$ cat src/rtl/ball_motion.sv
// Ball position/direction tracker: steps the ball each frame tick, bouncing off walls, the paddle
// and brick hits. Define SPEEDUP_EN to build the paddle-hit counter that raises the speed.
module ball_motion #(
    parameter int unsigned COORD_W      = 10,
    parameter int unsigned STEP_W       = 4,
    parameter int unsigned X_START      = 316,
    parameter int unsigned Y_START      = 400,
    parameter int unsigned SPEEDUP_HITS = 4,
    parameter int unsigned STEP_MAX     = 8
) (
    input  logic               clk,
    input  logic               reset,
    input  logic               tick,
    input  logic               launch,
    input  logic [COORD_W-1:0] x_max,
    input  logic [COORD_W-1:0] y_max,
    input  logic [COORD_W-1:0] size,
    input  logic [STEP_W-1:0]  step,
    input  logic [COORD_W-1:0] paddle_x,
    input  logic [COORD_W-1:0] paddle_w,
    input  logic               brick_hit_x,
    input  logic               brick_hit_y,
    output logic [COORD_W-1:0] x,
    output logic [COORD_W-1:0] y,
    output logic               x_du,
    output logic               y_du,
    output logic               lost,
    output logic [1:0]         state,
    output logic [STEP_W-1:0]  speed
);

    localparam int unsigned CW1 = COORD_W + 1;
    localparam logic [COORD_W-1:0] XStart = COORD_W'(X_START);
    localparam logic [COORD_W-1:0] YStart = COORD_W'(Y_START);

    typedef enum logic [1:0] {StIdle = 2'd0, StMove = 2'd1, StLost = 2'd2} state_e;

    state_e               state_q, state_d;
    logic [COORD_W-1:0]   x_q, x_d, y_q, y_d;
    logic                 x_du_q, x_du_d, y_du_q, y_du_d;
    logic                 lost_q, lost_d;
    logic [STEP_W-1:0]    speed_q, speed_d, launch_speed;
    logic                 bx_q, bx_d, by_q, by_d;

    logic [CW1-1:0]       xl, yl, spd, nx, ny;
    logic [COORD_W-1:0]   xm, ym;
    logic                 move_en, flip_x, flip_y, overlap, bottom_hit, miss;

`ifdef SPEEDUP_EN
    localparam int unsigned HitW = $clog2(SPEEDUP_HITS + 1);
    logic [HitW-1:0] hits_q, hits_d;
    assign launch_speed = (step > STEP_W'(STEP_MAX)) ? STEP_W'(STEP_MAX) : step;
`else
    assign launch_speed = step;
`endif

    // Saturating limits so a ball larger than the field pins to 0 instead of wrapping.
    assign xl       = (size >= x_max) ? '0 : (CW1'(x_max) - CW1'(size));
    assign yl       = (size >= y_max) ? '0 : (CW1'(y_max) - CW1'(size));
    assign spd      = CW1'(speed_q);
    assign nx       = CW1'(x_q) + spd;
    assign ny       = CW1'(y_q) + spd;
    assign xm       = x_q - COORD_W'(speed_q);
    assign ym       = y_q - COORD_W'(speed_q);
    assign move_en  = (state_q == StMove) && tick && (speed_q != '0);
    assign flip_x   = bx_q | brick_hit_x;
    assign flip_y   = by_q | brick_hit_y;
    assign overlap  = ((CW1'(x_q) + CW1'(size)) > CW1'(paddle_x)) &&
                      (CW1'(x_q) < (CW1'(paddle_x) + CW1'(paddle_w)));
    assign bottom_hit = move_en && y_du_q && (ny >= yl);
    assign miss       = bottom_hit && !overlap;

    always_ff @(posedge clk) begin
        if (reset) begin
            state_q <= StIdle;
        end else begin
            state_q <= state_d;
        end
    end

    always_comb begin
        state_d = state_q;
        unique case (state_q)
            StIdle:  if (launch) state_d = StMove;
            StMove:  if (miss) state_d = StLost;
            StLost:  if (launch) state_d = StIdle;
            default: state_d = StIdle;
        endcase
    end

    always_comb begin
        x_d     = x_q;
        y_d     = y_q;
        x_du_d  = x_du_q;
        y_du_d  = y_du_q;
        speed_d = speed_q;
        bx_d    = bx_q;
        by_d    = by_q;
        lost_d  = 1'b0;
`ifdef SPEEDUP_EN
        hits_d  = hits_q;
`endif
        unique case (state_q)
            StIdle: begin
                x_d  = XStart;
                y_d  = YStart;
                bx_d = 1'b0;
                by_d = 1'b0;
                if (launch) begin
                    speed_d = launch_speed;
                    x_du_d  = 1'b1;
                    y_du_d  = 1'b0;
                end
            end
            StMove: begin
                // Latches collect brick pulses between ticks and are consumed by the next tick.
                bx_d   = tick ? 1'b0 : flip_x;
                by_d   = tick ? 1'b0 : flip_y;
                lost_d = miss;
                if (move_en && x_du_q && (nx >= xl)) begin
                    x_d    = xl[COORD_W-1:0];
                    x_du_d = 1'b0;
                end else if (move_en && !x_du_q && (CW1'(x_q) <= spd)) begin
                    x_d    = '0;
                    x_du_d = 1'b1;
                end else begin
                    if (move_en) x_d = x_du_q ? nx[COORD_W-1:0] : xm;
                    if (tick) x_du_d = x_du_q ^ flip_x;
                end
                if (move_en && !y_du_q && (CW1'(y_q) <= spd)) begin
                    y_d    = '0;
                    y_du_d = 1'b1;
                end else if (bottom_hit) begin
                    y_d = yl[COORD_W-1:0];
                    if (overlap) y_du_d = 1'b0;
                end else begin
                    if (move_en) y_d = y_du_q ? ny[COORD_W-1:0] : ym;
                    if (tick) y_du_d = y_du_q ^ flip_y;
                end
`ifdef SPEEDUP_EN
                if (bottom_hit && overlap) begin
                    if (hits_q == HitW'(SPEEDUP_HITS - 1)) begin
                        hits_d = '0;
                        if (speed_q < STEP_W'(STEP_MAX)) speed_d = speed_q + 1'b1;
                    end else begin
                        hits_d = hits_q + 1'b1;
                    end
                end
`endif
            end
            StLost: begin
                bx_d = 1'b0;
                by_d = 1'b0;
                if (launch) begin
                    x_d    = XStart;
                    y_d    = YStart;
                    x_du_d = 1'b1;
                    y_du_d = 1'b0;
`ifdef SPEEDUP_EN
                    hits_d = '0;
`endif
                end
            end
            default: ;
        endcase
    end

    always_ff @(posedge clk) begin
        if (reset) begin
            x_q     <= XStart;
            y_q     <= YStart;
            x_du_q  <= 1'b1;
            y_du_q  <= 1'b0;
            lost_q  <= 1'b0;
            speed_q <= '0;
            bx_q    <= 1'b0;
            by_q    <= 1'b0;
`ifdef SPEEDUP_EN
            hits_q  <= '0;
`endif
        end else begin
            x_q     <= x_d;
            y_q     <= y_d;
            x_du_q  <= x_du_d;
            y_du_q  <= y_du_d;
            lost_q  <= lost_d;
            speed_q <= speed_d;
            bx_q    <= bx_d;
            by_q    <= by_d;
`ifdef SPEEDUP_EN
            hits_q  <= hits_d;
`endif
        end
    end

    assign x     = x_q;
    assign y     = y_q;
    assign x_du  = x_du_q;
    assign y_du  = y_du_q;
    assign lost  = lost_q;
    assign state = state_q;
    assign speed = speed_q;

endmodule

$ cat config.mk
export PLATFORM = asap7
export DESIGN_NAME = ball_motion
export DESIGN_NICKNAME = d
export VERILOG_FILES = /design/src/rtl/ball_motion.sv
export SDC_FILE = /design/constraint.sdc
export NUM_CORES = 1
export LEC_CHECK = 0
export ABC_AREA = 1
export BUFFER_PORTS_ARGS = -buffer_cell BUFx2_ASAP7_75t_R
export CAP_MARGIN = 20
export CORE_MARGIN = 1
export CORE_UTILIZATION = 45
export CORNER = WC
export CTS_CLUSTER_SIZE = 20
export DETAILED_ROUTE_END_ITERATION = 8
export PLACE_DENSITY = 0.75
export SYNTH_ARGS = -nofsm -noshare
export SYNTH_HDL_FRONTEND = slang
export SYNTH_SLANG_ARGS = --single-unit
$ cat constraint.sdc
# times in ps, capacitances in fF
create_clock -name clk -period 2060 [get_ports clk]
set_input_delay 0 -clock clk [delete_from_list [all_inputs] [get_ports clk]]
set_output_delay 0 -clock clk [all_outputs]
set_load 1 [all_outputs]
==> results of run 1 <==
-- cells in the final DEF, fill, tap and decap left out, drive strengths merged, types with 5 or more instances in the layout --
master	count
DFFHQN	31
AO21	33
AND2	35
INV	149
OR2	6
MAJ	10
OA211	5
AO22	5
XNOR2	25
AND3	16
FA	19
NAND3	17
OR3	16
OAI21	67
XOR2	61
BUF	108
NOR2	88
AOI22	7
NAND2	132
AOI21	70
OA21	31
-- logic make-up after synthesis --
| kind of cell | Yosys count |
|---|---|
| and+or+nand+nor | 322 |
| AOI/OAI and AO/OA | 227 |
| buffers and inverters | 180 |
| xor gates and xnor gates | 86 |
| DFF | 31 |
| adders and majority gates | 29 |
-- metal layers --
| metal | vias up | track usage |
|---|---|---|
| M1 | 2895 | - |
| M2 | 3843 | 0.194 |
| M6 | 0 | 0 |
| M7 | - | 0 |
| M3 | 305 | 0.206 |
| M5 | 0 | 0.0227 |
| M4 | 73 | 0.00901 |
-- state kept, by name (all words and copies together) (netlist names) --
register and cells:
x_du 1, x 10, speed 4, lost 1, state 2, by_q 1, bx_q 1, y 10
y_du 1
-- final cells by class --
type                       instances  area (um2)
fill                            1136        99.4
inverter                         149        6.60
sequential                        31        9.04
timing repair buffer             100        7.29
clock buffer                       8       0.816
multi-input combinational        664        74.7
tap                              104        3.03
-- critical path: stages, from the launching register on --
cell and delay, ps:
DFFHQNx1_ASAP7_75t_R 120, INVx1_ASAP7_75t_R 45, NAND2x1_ASAP7_75t_R 26, FAx1_ASAP7_75t_R 38
INVx1_ASAP7_75t_R 31, FAx1_ASAP7_75t_R 45, FAx1_ASAP7_75t_R 53, OR2x2_ASAP7_75t_R 58
NOR2x1_ASAP7_75t_R 27, NAND2x1_ASAP7_75t_R 28, OR3x1_ASAP7_75t_R 57, XOR2x2_ASAP7_75t_R 60
AND2x2_ASAP7_75t_R 35, NOR2x1_ASAP7_75t_R 28, NAND3x1_ASAP7_75t_R 42, OAI21x1_ASAP7_75t_R 22
OAI21x1_ASAP7_75t_R 106, OR2x2_ASAP7_75t_R 70, NAND2x1_ASAP7_75t_R 15, AOI21x1_ASAP7_75t_R 17
-- stage by stage --
stage          setup WS (ps)  utilization  hold WS [ps]  area (um2)
6_report                1112        0.505          4.99         101
5_1_grt                 1080        0.505          2.22         101
4_1_cts                 1114        0.505         0.480         101
3_5_place_dp            1119        0.497          60.8        99.9
3_3_place_gp            1137        0.497          59.5        99.9
2_1_floorplan           1240            -          28.7        93.2
-- power by group --
part / total [mW] / internal (mW) / switching, mW
registers: 0.0166 / 0.0150 / 0.00157
logic: 0.0552 / 0.0244 / 0.0298
clock network: 0.0101 / 0.00516 / 0.00494
-- final timing paths --
check	start	end	slack (ps)
setup reg to reg	speed[0]	x[9]	1112
setup / recovery	speed[0]	x[9]	1112
hold / removal	step[0]	speed[0]	5
hold reg to reg	by_q	by_q	107
-- what timing repair did --
action	CTS	global route
gates resized for setup	0	0
hold buffers	9	1
hold endpoints to repair	19	1
==> metrics.txt, run 1 <==
# TYPE chip_impl_metric gauge
chip_impl_info{name="status",value="finished, final reports clean"} 1
chip_impl_metric{name="number_of_max_slew_violations_in_the_final_report",unit=""} 0
chip_impl_metric{name="finish.cell_count_without_fillers",unit=""} 1056
chip_impl_metric{name="m4_wirelength",unit="um"} 127
chip_impl_metric{name="netlist-cell-type-count",unit=""} 33
chip_impl_metric{name="syn2layout_area_growth",unit="%"} 8.94
chip_impl_info{name="top_layer",value="M5"} 1
chip_impl_metric{name="achievable-frequency",unit="MHz"} 1050
chip_impl_info{name="synth_top_cell_by_area",value="NAND2x1_ASAP7_75t_R"} 1
chip_impl_info{name="timing.setup.critical_path_class",value="reg2reg"} 1
chip_impl_metric{name="ys_async_sr_fraction",unit=""} 0
chip_impl_metric{name="syn_avg_cell_area",unit="um2"} 0.106
chip_impl_metric{name="hold-path-cell-count",unit=""} 3
chip_impl_metric{name="post_drt_wl_per_cell",unit="um"} 1.86
chip_impl_metric{name="ys.warnings.count",unit=""} 1
chip_impl_metric{name="num_io_pins",unit=""} 89
chip_impl_metric{name="post_synth_xor_area_fraction",unit=""} 0.148
chip_impl_info{name="cell_types_with_the_largest_area_share_after_synthesis",value="NAND2x1_ASAP7_75t_R (12%), XOR2x2_ASAP7_75t_R (11%), DFFHQNx1_ASAP7_75t_R (9.7%)"} 1
chip_impl_metric{name="cp_max_fo",unit=""} 13
chip_impl_metric{name="synth-compound-area-share",unit=""} 0.275
chip_impl_metric{name="first_iter_violations",unit=""} 139
chip_impl_metric{name="tightestPinTransition",unit="ps"} 265
chip_impl_metric{name="drtPass1Iterations",unit=""} 3
chip_impl_metric{name="gr-usage-all-layers",unit=""} 0.0903
chip_impl_info{name="main_combinational_cell_family_by_area_after_synthesis",value="simple AND/OR/NAND/NOR gates"} 1
chip_impl_info{name="synth_ff_type",value="DFFHQNx1_ASAP7_75t_R"} 1
chip_impl_metric{name="grt_start_max_net_pins",unit=""} 21
chip_impl_metric{name="grt_first_pass_wirelength",unit="um"} 3170
chip_impl_metric{name="static-leakage-power",unit="nW"} 1090
chip_impl_metric{name="first_global_vias",unit=""} 6865
chip_impl_metric{name="cts_max_level",unit=""} 2
chip_impl_metric{name="finalSetupViolations",unit=""} 0
chip_impl_metric{name="core_ar",unit="um2"} 201
chip_impl_metric{name="initial_util",unit=""} 0.464
chip_impl_info{name="synthTopCellsByCount",value="INVx1_ASAP7_75t_R (143), NAND2x1_ASAP7_75t_R (127), NOR2x1_ASAP7_75t_R (87), AOI21x1_ASAP7_75t_R (70), OAI21x1_ASAP7_75t_R (67)"} 1
chip_impl_metric{name="synthesis.area",unit="um2"} 93.2
chip_impl_metric{name="avgViaCountPerCell",unit=""} 6.74
chip_impl_metric{name="post_synth_inst_count",unit=""} 875
chip_impl_metric{name="detailroute.via_count",unit=""} 7116
chip_impl_info{name="min-delay-path-class",value="in2reg"} 1
chip_impl_metric{name="final_min_period_over_clock_period",unit=""} 0.460
chip_impl_metric{name="antenna-diode-count",unit=""} 0
chip_impl_metric{name="post_route_cells_drive_above_1_share",unit=""} 0.310
chip_impl_metric{name="hold_violations",unit=""} 0
chip_impl_metric{name="post-synth-top-area-fraction",unit=""} 0.119
chip_impl_metric{name="worst_ir_drop_vdd",unit="uV"} 246
chip_impl_metric{name="cts.reportedPaths.clkPinSlew",unit="ps"} 30
chip_impl_metric{name="chipWidth",unit="um"} 16.4
chip_impl_metric{name="post_synth_and_or_nand_nor_area_fraction",unit=""} 0.323
chip_impl_metric{name="die-height",unit="um"} 16.4
chip_impl_metric{name="gpl.final_weighted_congestion",unit=""} 0.573
chip_impl_metric{name="drcViolationCount",unit=""} 0
chip_impl_info{name="setup.worst_path.end_class",value="flop"} 1
chip_impl_metric{name="die_area",unit="um2"} 269
chip_impl_metric{name="ys_seq_area_frac",unit=""} 0.0970
chip_impl_metric{name="drt.antenna.violating_nets",unit=""} 0
chip_impl_metric{name="ys_ff_latch",unit=""} 31
chip_impl_metric{name="cts_max_path_buffers",unit=""} 2
chip_impl_metric{name="placement.io_buffers",unit=""} 88
chip_impl_metric{name="rows",unit=""} 52
chip_impl_info{name="grt_setup_unrepaired",value="false"} 1
chip_impl_info{name="cts.root.buffer_cell",value="BUFx4_ASAP7_75t_R"} 1
chip_impl_metric{name="post-place-cells",unit=""} 1038
chip_impl_metric{name="total_power",unit="uW"} 81.9
chip_impl_metric{name="worst_slew_margin_rel",unit=""} 0.171
chip_impl_metric{name="worst_ep_arrival_time",unit="ps"} 1004
chip_impl_metric{name="finClkSkew",unit="ps"} 4.45
chip_impl_metric{name="maxcap_violations",unit=""} 0
chip_impl_metric{name="detailedPlacementHpwl",unit="um"} 1700
chip_impl_metric{name="post_synth_fa_ha_maj_area_fraction",unit=""} 0.0557
chip_impl_metric{name="length_in_cells_of_the_worst_reg_to_reg_path",unit=""} 19
chip_impl_metric{name="finalCriticalPeriod",unit="ps"} 948
chip_impl_info{name="synthMostInstantiatedCell",value="INVx1_ASAP7_75t_R"} 1
chip_impl_metric{name="wl_m2",unit="um"} 716
chip_impl_info{name="tritoncts",value="built"} 1
chip_impl_metric{name="cp.required",unit="ps"} 2116
chip_impl_metric{name="gr-total-overflow",unit=""} 0
chip_impl_metric{name="postCtsSetupBuffers",unit=""} 0
chip_impl_metric{name="syn_nets",unit=""} 954
chip_impl_metric{name="clk-insertion-delay-late",unit="ps"} 79
chip_impl_metric{name="cts-buffers-inserted",unit=""} 5
chip_impl_metric{name="cts_sinks",unit=""} 31
chip_impl_info{name="critical_path.startpoint_type",value="flop"} 1
chip_impl_metric{name="setup_total_negative_slack",unit="ps"} 0
chip_impl_metric{name="route.final.wire_length",unit="um"} 1960
chip_impl_metric{name="power.density_cell_area",unit="mW/mm2"} 807
chip_impl_metric{name="num-nets-final",unit=""} 1030
chip_impl_metric{name="wl_m3",unit="um"} 1050
(Power assumes the default switching activity.)
==> inputs of run 2 (changes only) <==
- clock period: 2060 -> 940 ps (I/O delays scaled with it)
==> run 2 against run 1 <==
Clock-buffer cell count shrank 1. Clock power up 130%. Global-route usage increased by 0.067 points. Worst setup slack got worse by 1000 ps. Die area is the same. Worst hold slack better by 3.2 ps. Maximum frequency increased by 11%. Non-clock buffer count is 10 higher. Largest power group unchanged.
==> metrics.txt, run 2 (same netlist as run 1, synthesis figures left out) <==
# TYPE chip_impl_metric gauge
chip_impl_info{name="status",value="finished, final reports clean"} 1
chip_impl_metric{name="avgViaCountPerCell",unit=""} 6.75
chip_impl_metric{name="cts-buffers-inserted",unit=""} 5
chip_impl_info{name="min-delay-path-class",value="in2reg"} 1
chip_impl_metric{name="gpl.final_weighted_congestion",unit=""} 0.580
chip_impl_info{name="tritoncts",value="built"} 1
chip_impl_metric{name="detailroute.via_count",unit=""} 7191
chip_impl_metric{name="finalSetupViolations",unit=""} 0
chip_impl_metric{name="finalCriticalPeriod",unit="ps"} 853
chip_impl_metric{name="layout.core_utilization",unit=""} 0.509
chip_impl_metric{name="finClkSkew",unit="ps"} 4.54
chip_impl_metric{name="cts_max_level",unit=""} 2
chip_impl_metric{name="antenna-diode-count",unit=""} 0
chip_impl_metric{name="worst_ir_drop_vdd",unit="uV"} 760
chip_impl_metric{name="static-leakage-power",unit="nW"} 1110
chip_impl_metric{name="first_iter_violations",unit=""} 66
chip_impl_metric{name="route.final.wire_length",unit="um"} 1970
chip_impl_metric{name="final_min_period_over_clock_period",unit=""} 0.908
chip_impl_metric{name="cts.reportedPaths.clkPinSlew",unit="ps"} 32
chip_impl_metric{name="post_cts_resize_count",unit=""} 0
chip_impl_info{name="setup.worst_path.end_class",value="flop"} 1
chip_impl_info{name="leading_cell_type_in_the_layout_fill_and_taps_excluded",value="INVx1_ASAP7_75t_R"} 1
chip_impl_metric{name="wl_m3",unit="um"} 1010
chip_impl_metric{name="core_ar",unit="um2"} 201
chip_impl_metric{name="grt_first_pass_wirelength",unit="um"} 3200
chip_impl_metric{name="num_io_pins",unit=""} 89
chip_impl_metric{name="die_area",unit="um2"} 269
chip_impl_metric{name="worst_slew_margin_rel",unit=""} 0.375
chip_impl_metric{name="syn2layout_area_growth",unit="%"} 9.80
chip_impl_metric{name="number_of_max_slew_violations_in_the_final_report",unit=""} 0
chip_impl_metric{name="cp.required",unit="ps"} 999
chip_impl_metric{name="initial_util",unit=""} 0.464
chip_impl_metric{name="placed_area",unit="um2"} 101
chip_impl_info{name="grt_setup_unrepaired",value="false"} 1
chip_impl_metric{name="rows",unit=""} 52
chip_impl_metric{name="num-nets-final",unit=""} 1040
chip_impl_metric{name="worst-r2r-setup-slack",unit="ps"} 87
chip_impl_info{name="timing.setup.critical_path_class",value="reg2reg"} 1
chip_impl_metric{name="cts_sinks",unit=""} 31
chip_impl_metric{name="m4_wirelength",unit="um"} 145
chip_impl_metric{name="achievable-frequency",unit="MHz"} 1170
chip_impl_metric{name="placement.io_buffers",unit=""} 88
chip_impl_metric{name="post-route-worst-setup-slack",unit="ps"} 86.5
chip_impl_metric{name="worst_ep_arrival_time",unit="ps"} 912
chip_impl_metric{name="gr-usage-all-layers",unit=""} 0.0910
chip_impl_metric{name="filler_cell_count",unit=""} 1134
chip_impl_info{name="critical_path.startpoint_type",value="flop"} 1
chip_impl_info{name="top_layer",value="M5"} 1
chip_impl_metric{name="final_area",unit="um2"} 102
chip_impl_metric{name="finalHoldWorstSlack",unit="ps"} 8.23
chip_impl_metric{name="clk-insertion-delay-late",unit="ps"} 79
chip_impl_metric{name="hold_violations",unit=""} 0
chip_impl_metric{name="tightestPinTransition",unit="ps"} 200
chip_impl_metric{name="gr-total-overflow",unit=""} 0
chip_impl_metric{name="post_drt_wl_per_cell",unit="um"} 1.85
chip_impl_metric{name="post_route_cells_drive_above_1_share",unit=""} 0.316
chip_impl_metric{name="chipWidth",unit="um"} 16.4
chip_impl_metric{name="drtPass1Iterations",unit=""} 4
chip_impl_metric{name="cp_max_fo",unit=""} 9
chip_impl_metric{name="wl_m2",unit="um"} 726
chip_impl_metric{name="detailedPlacementHpwl",unit="um"} 1710
chip_impl_metric{name="drt.antenna.violating_nets",unit=""} 0
chip_impl_metric{name="cts_max_path_buffers",unit=""} 2
chip_impl_metric{name="first_global_vias",unit=""} 6954
chip_impl_metric{name="power.density_cell_area",unit="mW/mm2"} 1760
chip_impl_metric{name="die-height",unit="um"} 16.4
chip_impl_metric{name="maxcap_violations",unit=""} 0
chip_impl_metric{name="setup_total_negative_slack",unit="ps"} 0
chip_impl_metric{name="grt_start_max_net_pins",unit=""} 18
chip_impl_metric{name="drcViolationCount",unit=""} 0
chip_impl_metric{name="post-place-ws",unit="ps"} 89.6
chip_impl_info{name="cts.root.buffer_cell",value="BUFx4_ASAP7_75t_R"} 1
chip_impl_info{name="final_cell_mix",value="INVx1_ASAP7_75t_R (143), NAND2x1_ASAP7_75t_R (127), BUFx2_ASAP7_75t_R (108)"} 1
==> run 2: changes by cell type in the layout (fill, tap and decap cells not counted) <==
cell / previous run / this run
BUFx5_ASAP7_75t_R: 0 / 1
BUFx10_ASAP7_75t_R: 0 / 1
BUFx4f_ASAP7_75t_R: 2 / 1
BUFx2_ASAP7_75t_R: 101 / 108
BUFx3_ASAP7_75t_R: 0 / 1
==> run 2: report_power, final <==
part	internal [mW]	switching, mW	total, mW
sequential	0.0329	0.00303	0.0360
combinational	0.0538	0.0660	0.121
clock	0.0125	0.0110	0.0235
total	0.0991	0.0801	0.180
==> run 2: area by class of cell <==
class                   count  area (um2)  share of cell area
repair buffers            110        8.08              0.0790
clock buffers               7       0.831             0.00812
flip-flops and latches     31        9.04              0.0884
inverters                 149        6.60              0.0646
multi-input cells         664        74.7               0.730
well taps                 104        3.03              0.0296
==> run 2: critical path, stage by stage, from the launching register on <==
cell and delay (ps):
DFFHQNx1_ASAP7_75t_R 83, INVx1_ASAP7_75t_R 41, NAND2x1_ASAP7_75t_R 27, FAx1_ASAP7_75t_R 34, INVx1_ASAP7_75t_R 30, FAx1_ASAP7_75t_R 45
FAx1_ASAP7_75t_R 54, OR2x2_ASAP7_75t_R 59, NOR2x1_ASAP7_75t_R 30, NAND2x1_ASAP7_75t_R 26, OR3x1_ASAP7_75t_R 56, XOR2x2_ASAP7_75t_R 52
AND2x2_ASAP7_75t_R 37, AO21x1_ASAP7_75t_R 36, OAI21x1_ASAP7_75t_R 26, INVx1_ASAP7_75t_R 22, OAI21x1_ASAP7_75t_R 15, OAI21x1_ASAP7_75t_R 35
BUFx3_ASAP7_75t_R 56, NOR2x1_ASAP7_75t_R 27, OAI21x1_ASAP7_75t_R 18, NAND2x1_ASAP7_75t_R 24
==> run 2: per-stage QoR <==
stage | instances | power (mW)
2_1_floorplan | 875 | 0.142
3_3_place_gp | 1046 | 0.157
3_5_place_dp | 1046 | 0.157
4_1_cts | 1065 | 0.181
5_1_grt | 1065 | 0.187
6_report | 1065 | 0.180
==> run 2: final timing paths <==
check          to  startpoint  cells after the start
min          x[7]       reset                      3
max reg2reg  x[3]        x[0]                     21
min reg2reg  y[8]        y[8]                      2
max          x[3]        x[0]                     21
==> run 2: repair_timing <==
item,CTS,global route
hold endpoints to repair,21,0
setup endpoints to repair,0,0
setup buffers,0,0
hold buffers,12,0
==> run 2: metal layers <==
layer,up-vias,track usage
M5,0,0.0260
M3,322,0.200
M4,83,0.0105
M2,3871,0.201
M7,-,0
M1,2915,-
M6,0,0
==> inputs of run 3 (changes only) <==
- CTS_CLUSTER_DIAMETER: not set -> 5
- CTS_CLUSTER_SIZE: 20 -> 30
- PLACE_DENSITY: 0.75 -> 0.77
- clock period: 940 -> 710 ps (I/O delays scaled with it)
==> run 3 against run 2 <==
The flow now finishes with violations (setup timing). Power increased by 39%. Final area rose by 6.9%. Wire length grew 5.3%. Flip-flop and latch count unchanged. Via count rose by 5.2%. Largest cell class unchanged. Highest routed layer unchanged. Clock skew rose by 1.8 ps. Global-route usage up 0.37 points. Sequential power is 29% higher. Largest power group unchanged. Clock-buffer cell count stayed put. Register-to-register slack worse by 150 ps. Final cell count increased by 8.0%.
==> metrics.txt, run 3 (same netlist as run 1, synthesis figures left out) <==
# TYPE chip_impl_metric gauge
chip_impl_metric{name="gpl.final_weighted_congestion",unit=""} 0.578
chip_impl_info{name="final_cell_mix",value="BUFx2_ASAP7_75t_R (177), INVx1_ASAP7_75t_R (136), NAND2x1_ASAP7_75t_R (127)"} 1
chip_impl_metric{name="hold_violations",unit=""} 0
chip_impl_metric{name="detailedPlacementHpwl",unit="um"} 1810
chip_impl_metric{name="finClkSkew",unit="ps"} 6.31
chip_impl_metric{name="drcViolationCount",unit=""} 0
chip_impl_metric{name="num-nets-final",unit=""} 1124
chip_impl_metric{name="share_of_power_burned_in_combinational_logic",unit=""} 0.685
chip_impl_metric{name="power_report.internal_total",unit="uW"} 139
chip_impl_metric{name="final_min_period_over_clock_period",unit=""} 1.08
chip_impl_metric{name="static-leakage-power",unit="nW"} 1280
chip_impl_info{name="cts.root.buffer_cell",value="BUFx4_ASAP7_75t_R"} 1
chip_impl_metric{name="p_switching",unit="uW"} 110
chip_impl_metric{name="cts.reportedPaths.clkPinSlew",unit="ps"} 36
chip_impl_metric{name="cp.required",unit="ps"} 783
chip_impl_metric{name="core_ar",unit="um2"} 201
chip_impl_metric{name="post-place-ws",unit="ps"} -71.6
chip_impl_metric{name="gr-total-overflow",unit=""} 0
chip_impl_metric{name="cts_sinks",unit=""} 31
chip_impl_metric{name="drt.antenna.violating_nets",unit=""} 0
chip_impl_info{name="grt_setup_unrepaired",value="true"} 1
chip_impl_metric{name="pwr-share-seq",unit=""} 0.185
chip_impl_metric{name="die-height",unit="um"} 16.4
chip_impl_metric{name="die_area",unit="um2"} 269
chip_impl_metric{name="antenna-diode-count",unit=""} 0
chip_impl_metric{name="part_of_the_power_in_the_clock_network",unit=""} 0.130
chip_impl_metric{name="achievable-frequency",unit="MHz"} 1300
chip_impl_info{name="setup.worst_path.end_class",value="flop"} 1
chip_impl_metric{name="power.density_cell_area",unit="mW/mm2"} 2290
chip_impl_info{name="failed_checks",value="setup timing"} 1
chip_impl_metric{name="drtPass1Iterations",unit=""} 3
chip_impl_info{name="min-delay-path-class",value="in2reg"} 1
chip_impl_metric{name="grt_first_pass_wirelength",unit="um"} 3300
chip_impl_metric{name="avgViaCountPerCell",unit=""} 6.58
chip_impl_info{name="tritoncts",value="built"} 1
chip_impl_metric{name="clk-insertion-delay-late",unit="ps"} 81
chip_impl_info{name="critical_path.startpoint_type",value="flop"} 1
chip_impl_metric{name="first_global_vias",unit=""} 7166
chip_impl_metric{name="tightestPinTransition",unit="ps"} 192
chip_impl_metric{name="num_io_pins",unit=""} 89
chip_impl_metric{name="post_route_cells_drive_above_1_share",unit=""} 0.384
chip_impl_metric{name="chipWidth",unit="um"} 16.4
chip_impl_metric{name="placement.io_buffers",unit=""} 88
chip_impl_metric{name="cts_max_level",unit=""} 2
chip_impl_metric{name="finalHoldWorstSlack",unit="ps"} 10.7
chip_impl_metric{name="first_iter_violations",unit=""} 118
chip_impl_metric{name="worst_slew_margin_rel",unit=""} 0.399
chip_impl_metric{name="swShare",unit=""} 0.441
chip_impl_metric{name="gr-usage-all-layers",unit=""} 0.0947
chip_impl_metric{name="grt_start_max_net_pins",unit=""} 18
chip_impl_metric{name="worst_ep_arrival_time",unit="ps"} 842
chip_impl_metric{name="cts_max_path_buffers",unit=""} 2
chip_impl_metric{name="rows",unit=""} 52
chip_impl_metric{name="finalSetupViolations",unit=""} 25
chip_impl_metric{name="maxcap_violations",unit=""} 0
chip_impl_metric{name="number_of_max_slew_violations_in_the_final_report",unit=""} 0
chip_impl_metric{name="initial_util",unit=""} 0.464
chip_impl_metric{name="syn2layout_area_growth",unit="%"} 17.4
chip_impl_info{name="leading_cell_type_in_the_layout_fill_and_taps_excluded",value="BUFx2_ASAP7_75t_R"} 1
chip_impl_metric{name="cts-buffers-inserted",unit=""} 5
chip_impl_metric{name="post_drt_wl_per_cell",unit="um"} 1.81
chip_impl_info{name="status",value="finished, violations left"} 1
chip_impl_metric{name="worst_path_largest_cell_delay",unit="ps"} 90
chip_impl_info{name="cp_cell_sequence",value="INVx2 -> NAND2x1 -> FAx1 -> INVx1 -> FAx1 -> FAx1 -> OR2x2 -> BUFx2 -> OR4x1 -> XOR2x2 -> INVx1 -> XOR2x2 -> NOR2x1 -> NAND3x1 -> NOR2x1 -> OAI21x1 -> BUFx6f -> NOR2x1 -> OAI21x1 -> AOI21x1"} 1
chip_impl_metric{name="number_of_buffers_and_inverters_on_the_critical_path",unit=""} 5
chip_impl_info{name="critical-path-top-delay-family",value="simple AND/OR/NAND/NOR gates"} 1
chip_impl_metric{name="filler_cell_count",unit=""} 1117
chip_impl_metric{name="route.final.wire_length",unit="um"} 2080
chip_impl_metric{name="finalCriticalPeriod",unit="ps"} 769
chip_impl_metric{name="detailroute.via_count",unit=""} 7566
chip_impl_metric{name="cp_max_fo",unit=""} 12
chip_impl_metric{name="worst_ir_drop_vdd",unit="uV"} 1020
chip_impl_info{name="timing.setup.critical_path_class",value="reg2reg"} 1
chip_impl_info{name="crit_path_top_delay_cell",value="DFFHQNx1_ASAP7_75t_R"} 1
chip_impl_metric{name="post-route-worst-setup-slack",unit="ps"} -58.6
==> run 3: cell types whose count changed in the layout (fill, tap and decap cells not counted), moves of 2 or more <==
cell,before,now
AND3x1_ASAP7_75t_R,16,14
INVx2_ASAP7_75t_R,6,13
INVx1_ASAP7_75t_R,143,136
BUFx3_ASAP7_75t_R,1,12
AND3x2_ASAP7_75t_R,0,2
BUFx2_ASAP7_75t_R,108,177
NOR2x2_ASAP7_75t_R,1,5
NOR2x1_ASAP7_75t_R,87,83
BUFx6f_ASAP7_75t_R,0,5
==> run 3: power groups by stage <==
| stage | logic (mW) | clock network (mW) | registers, mW |
|---|---|---|---|
| floorplan | 0.141 | 0 | 0.0470 |
| global placement | 0.166 | 0 | 0.0479 |
| detailed placement | 0.167 | 0 | 0.0479 |
| CTS | 0.170 | 0.0324 | 0.0463 |
| global route | 0.179 | 0.0338 | 0.0465 |
| finish | 0.171 | 0.0325 | 0.0464 |
==> run 3: worst paths after layout <==
kind / from / to / slack (ps) / depth (start not counted)
min: reset / y[9] / 11 / 3
max reg2reg: speed[0] / x[6] / -59 / 20
max: speed[0] / x[6] / -59 / 20
min reg2reg: by_q / by_q / 106 / 2
==> run 3: final cells by class <==
cell class / count / area (um2) / area share
Clock inverter: 1 / 0.0729 / 0.000666
Clock buffer: 7 / 0.831 / 0.00760
Tap cell: 104 / 3.03 / 0.0277
Sequential cell: 31 / 9.04 / 0.0826
Timing Repair Buffer: 194 / 14.7 / 0.134
Inverter: 149 / 6.71 / 0.0613
Multi-Input combinational cell: 664 / 75.0 / 0.686
==> run 3: through the flow <==
step | instance area, um2 | total power [mW] | util | setup TNS (ps) | instances
6_report | 109 | 0.250 | 0.544 | -1204 | 1150
4_1_cts | 108 | 0.249 | 0.539 | -1114 | 1138
3_5_place_dp | 106 | 0.215 | 0.527 | -1458 | 1112
5_1_grt | 109 | 0.260 | 0.544 | -1952 | 1150
3_3_place_gp | 106 | 0.214 | 0.527 | -1148 | 1112
2_1_floorplan | 93.3 | 0.188 | - | -1769 | 875
==> run 3: worst min-delay path, delay by kind of cell <==
family | cells | cell delay, ps
AO/OA/AOI/OAI | 1 | 27
buffers and inverters | 2 | 85
==> run 3: what timing repair did <==
| item | in CTS | in global routing |
|---|---|---|
| setup buffers | 8 | 11 |
| resized for setup | 10 | 5 |
| hold buffers | 10 | 1 |
| pin swaps | 21 | 20 |
| endpoints found under the hold margin | 20 | 1 |
| setup endpoints to repair | 25 | 25 |
==> run 3: per-layer routing <==
layer / part of all wire / routed length [um] / track usage
M2: 0.35 / 724 / 0.207
M4: 0.077 / 159 / 0.00989
M6: 0 / 0 / 0
M3: 0.53 / 1110 / 0.212
M7: 0 / 0 / 0
M5: 0.039 / 82 / 0.0233
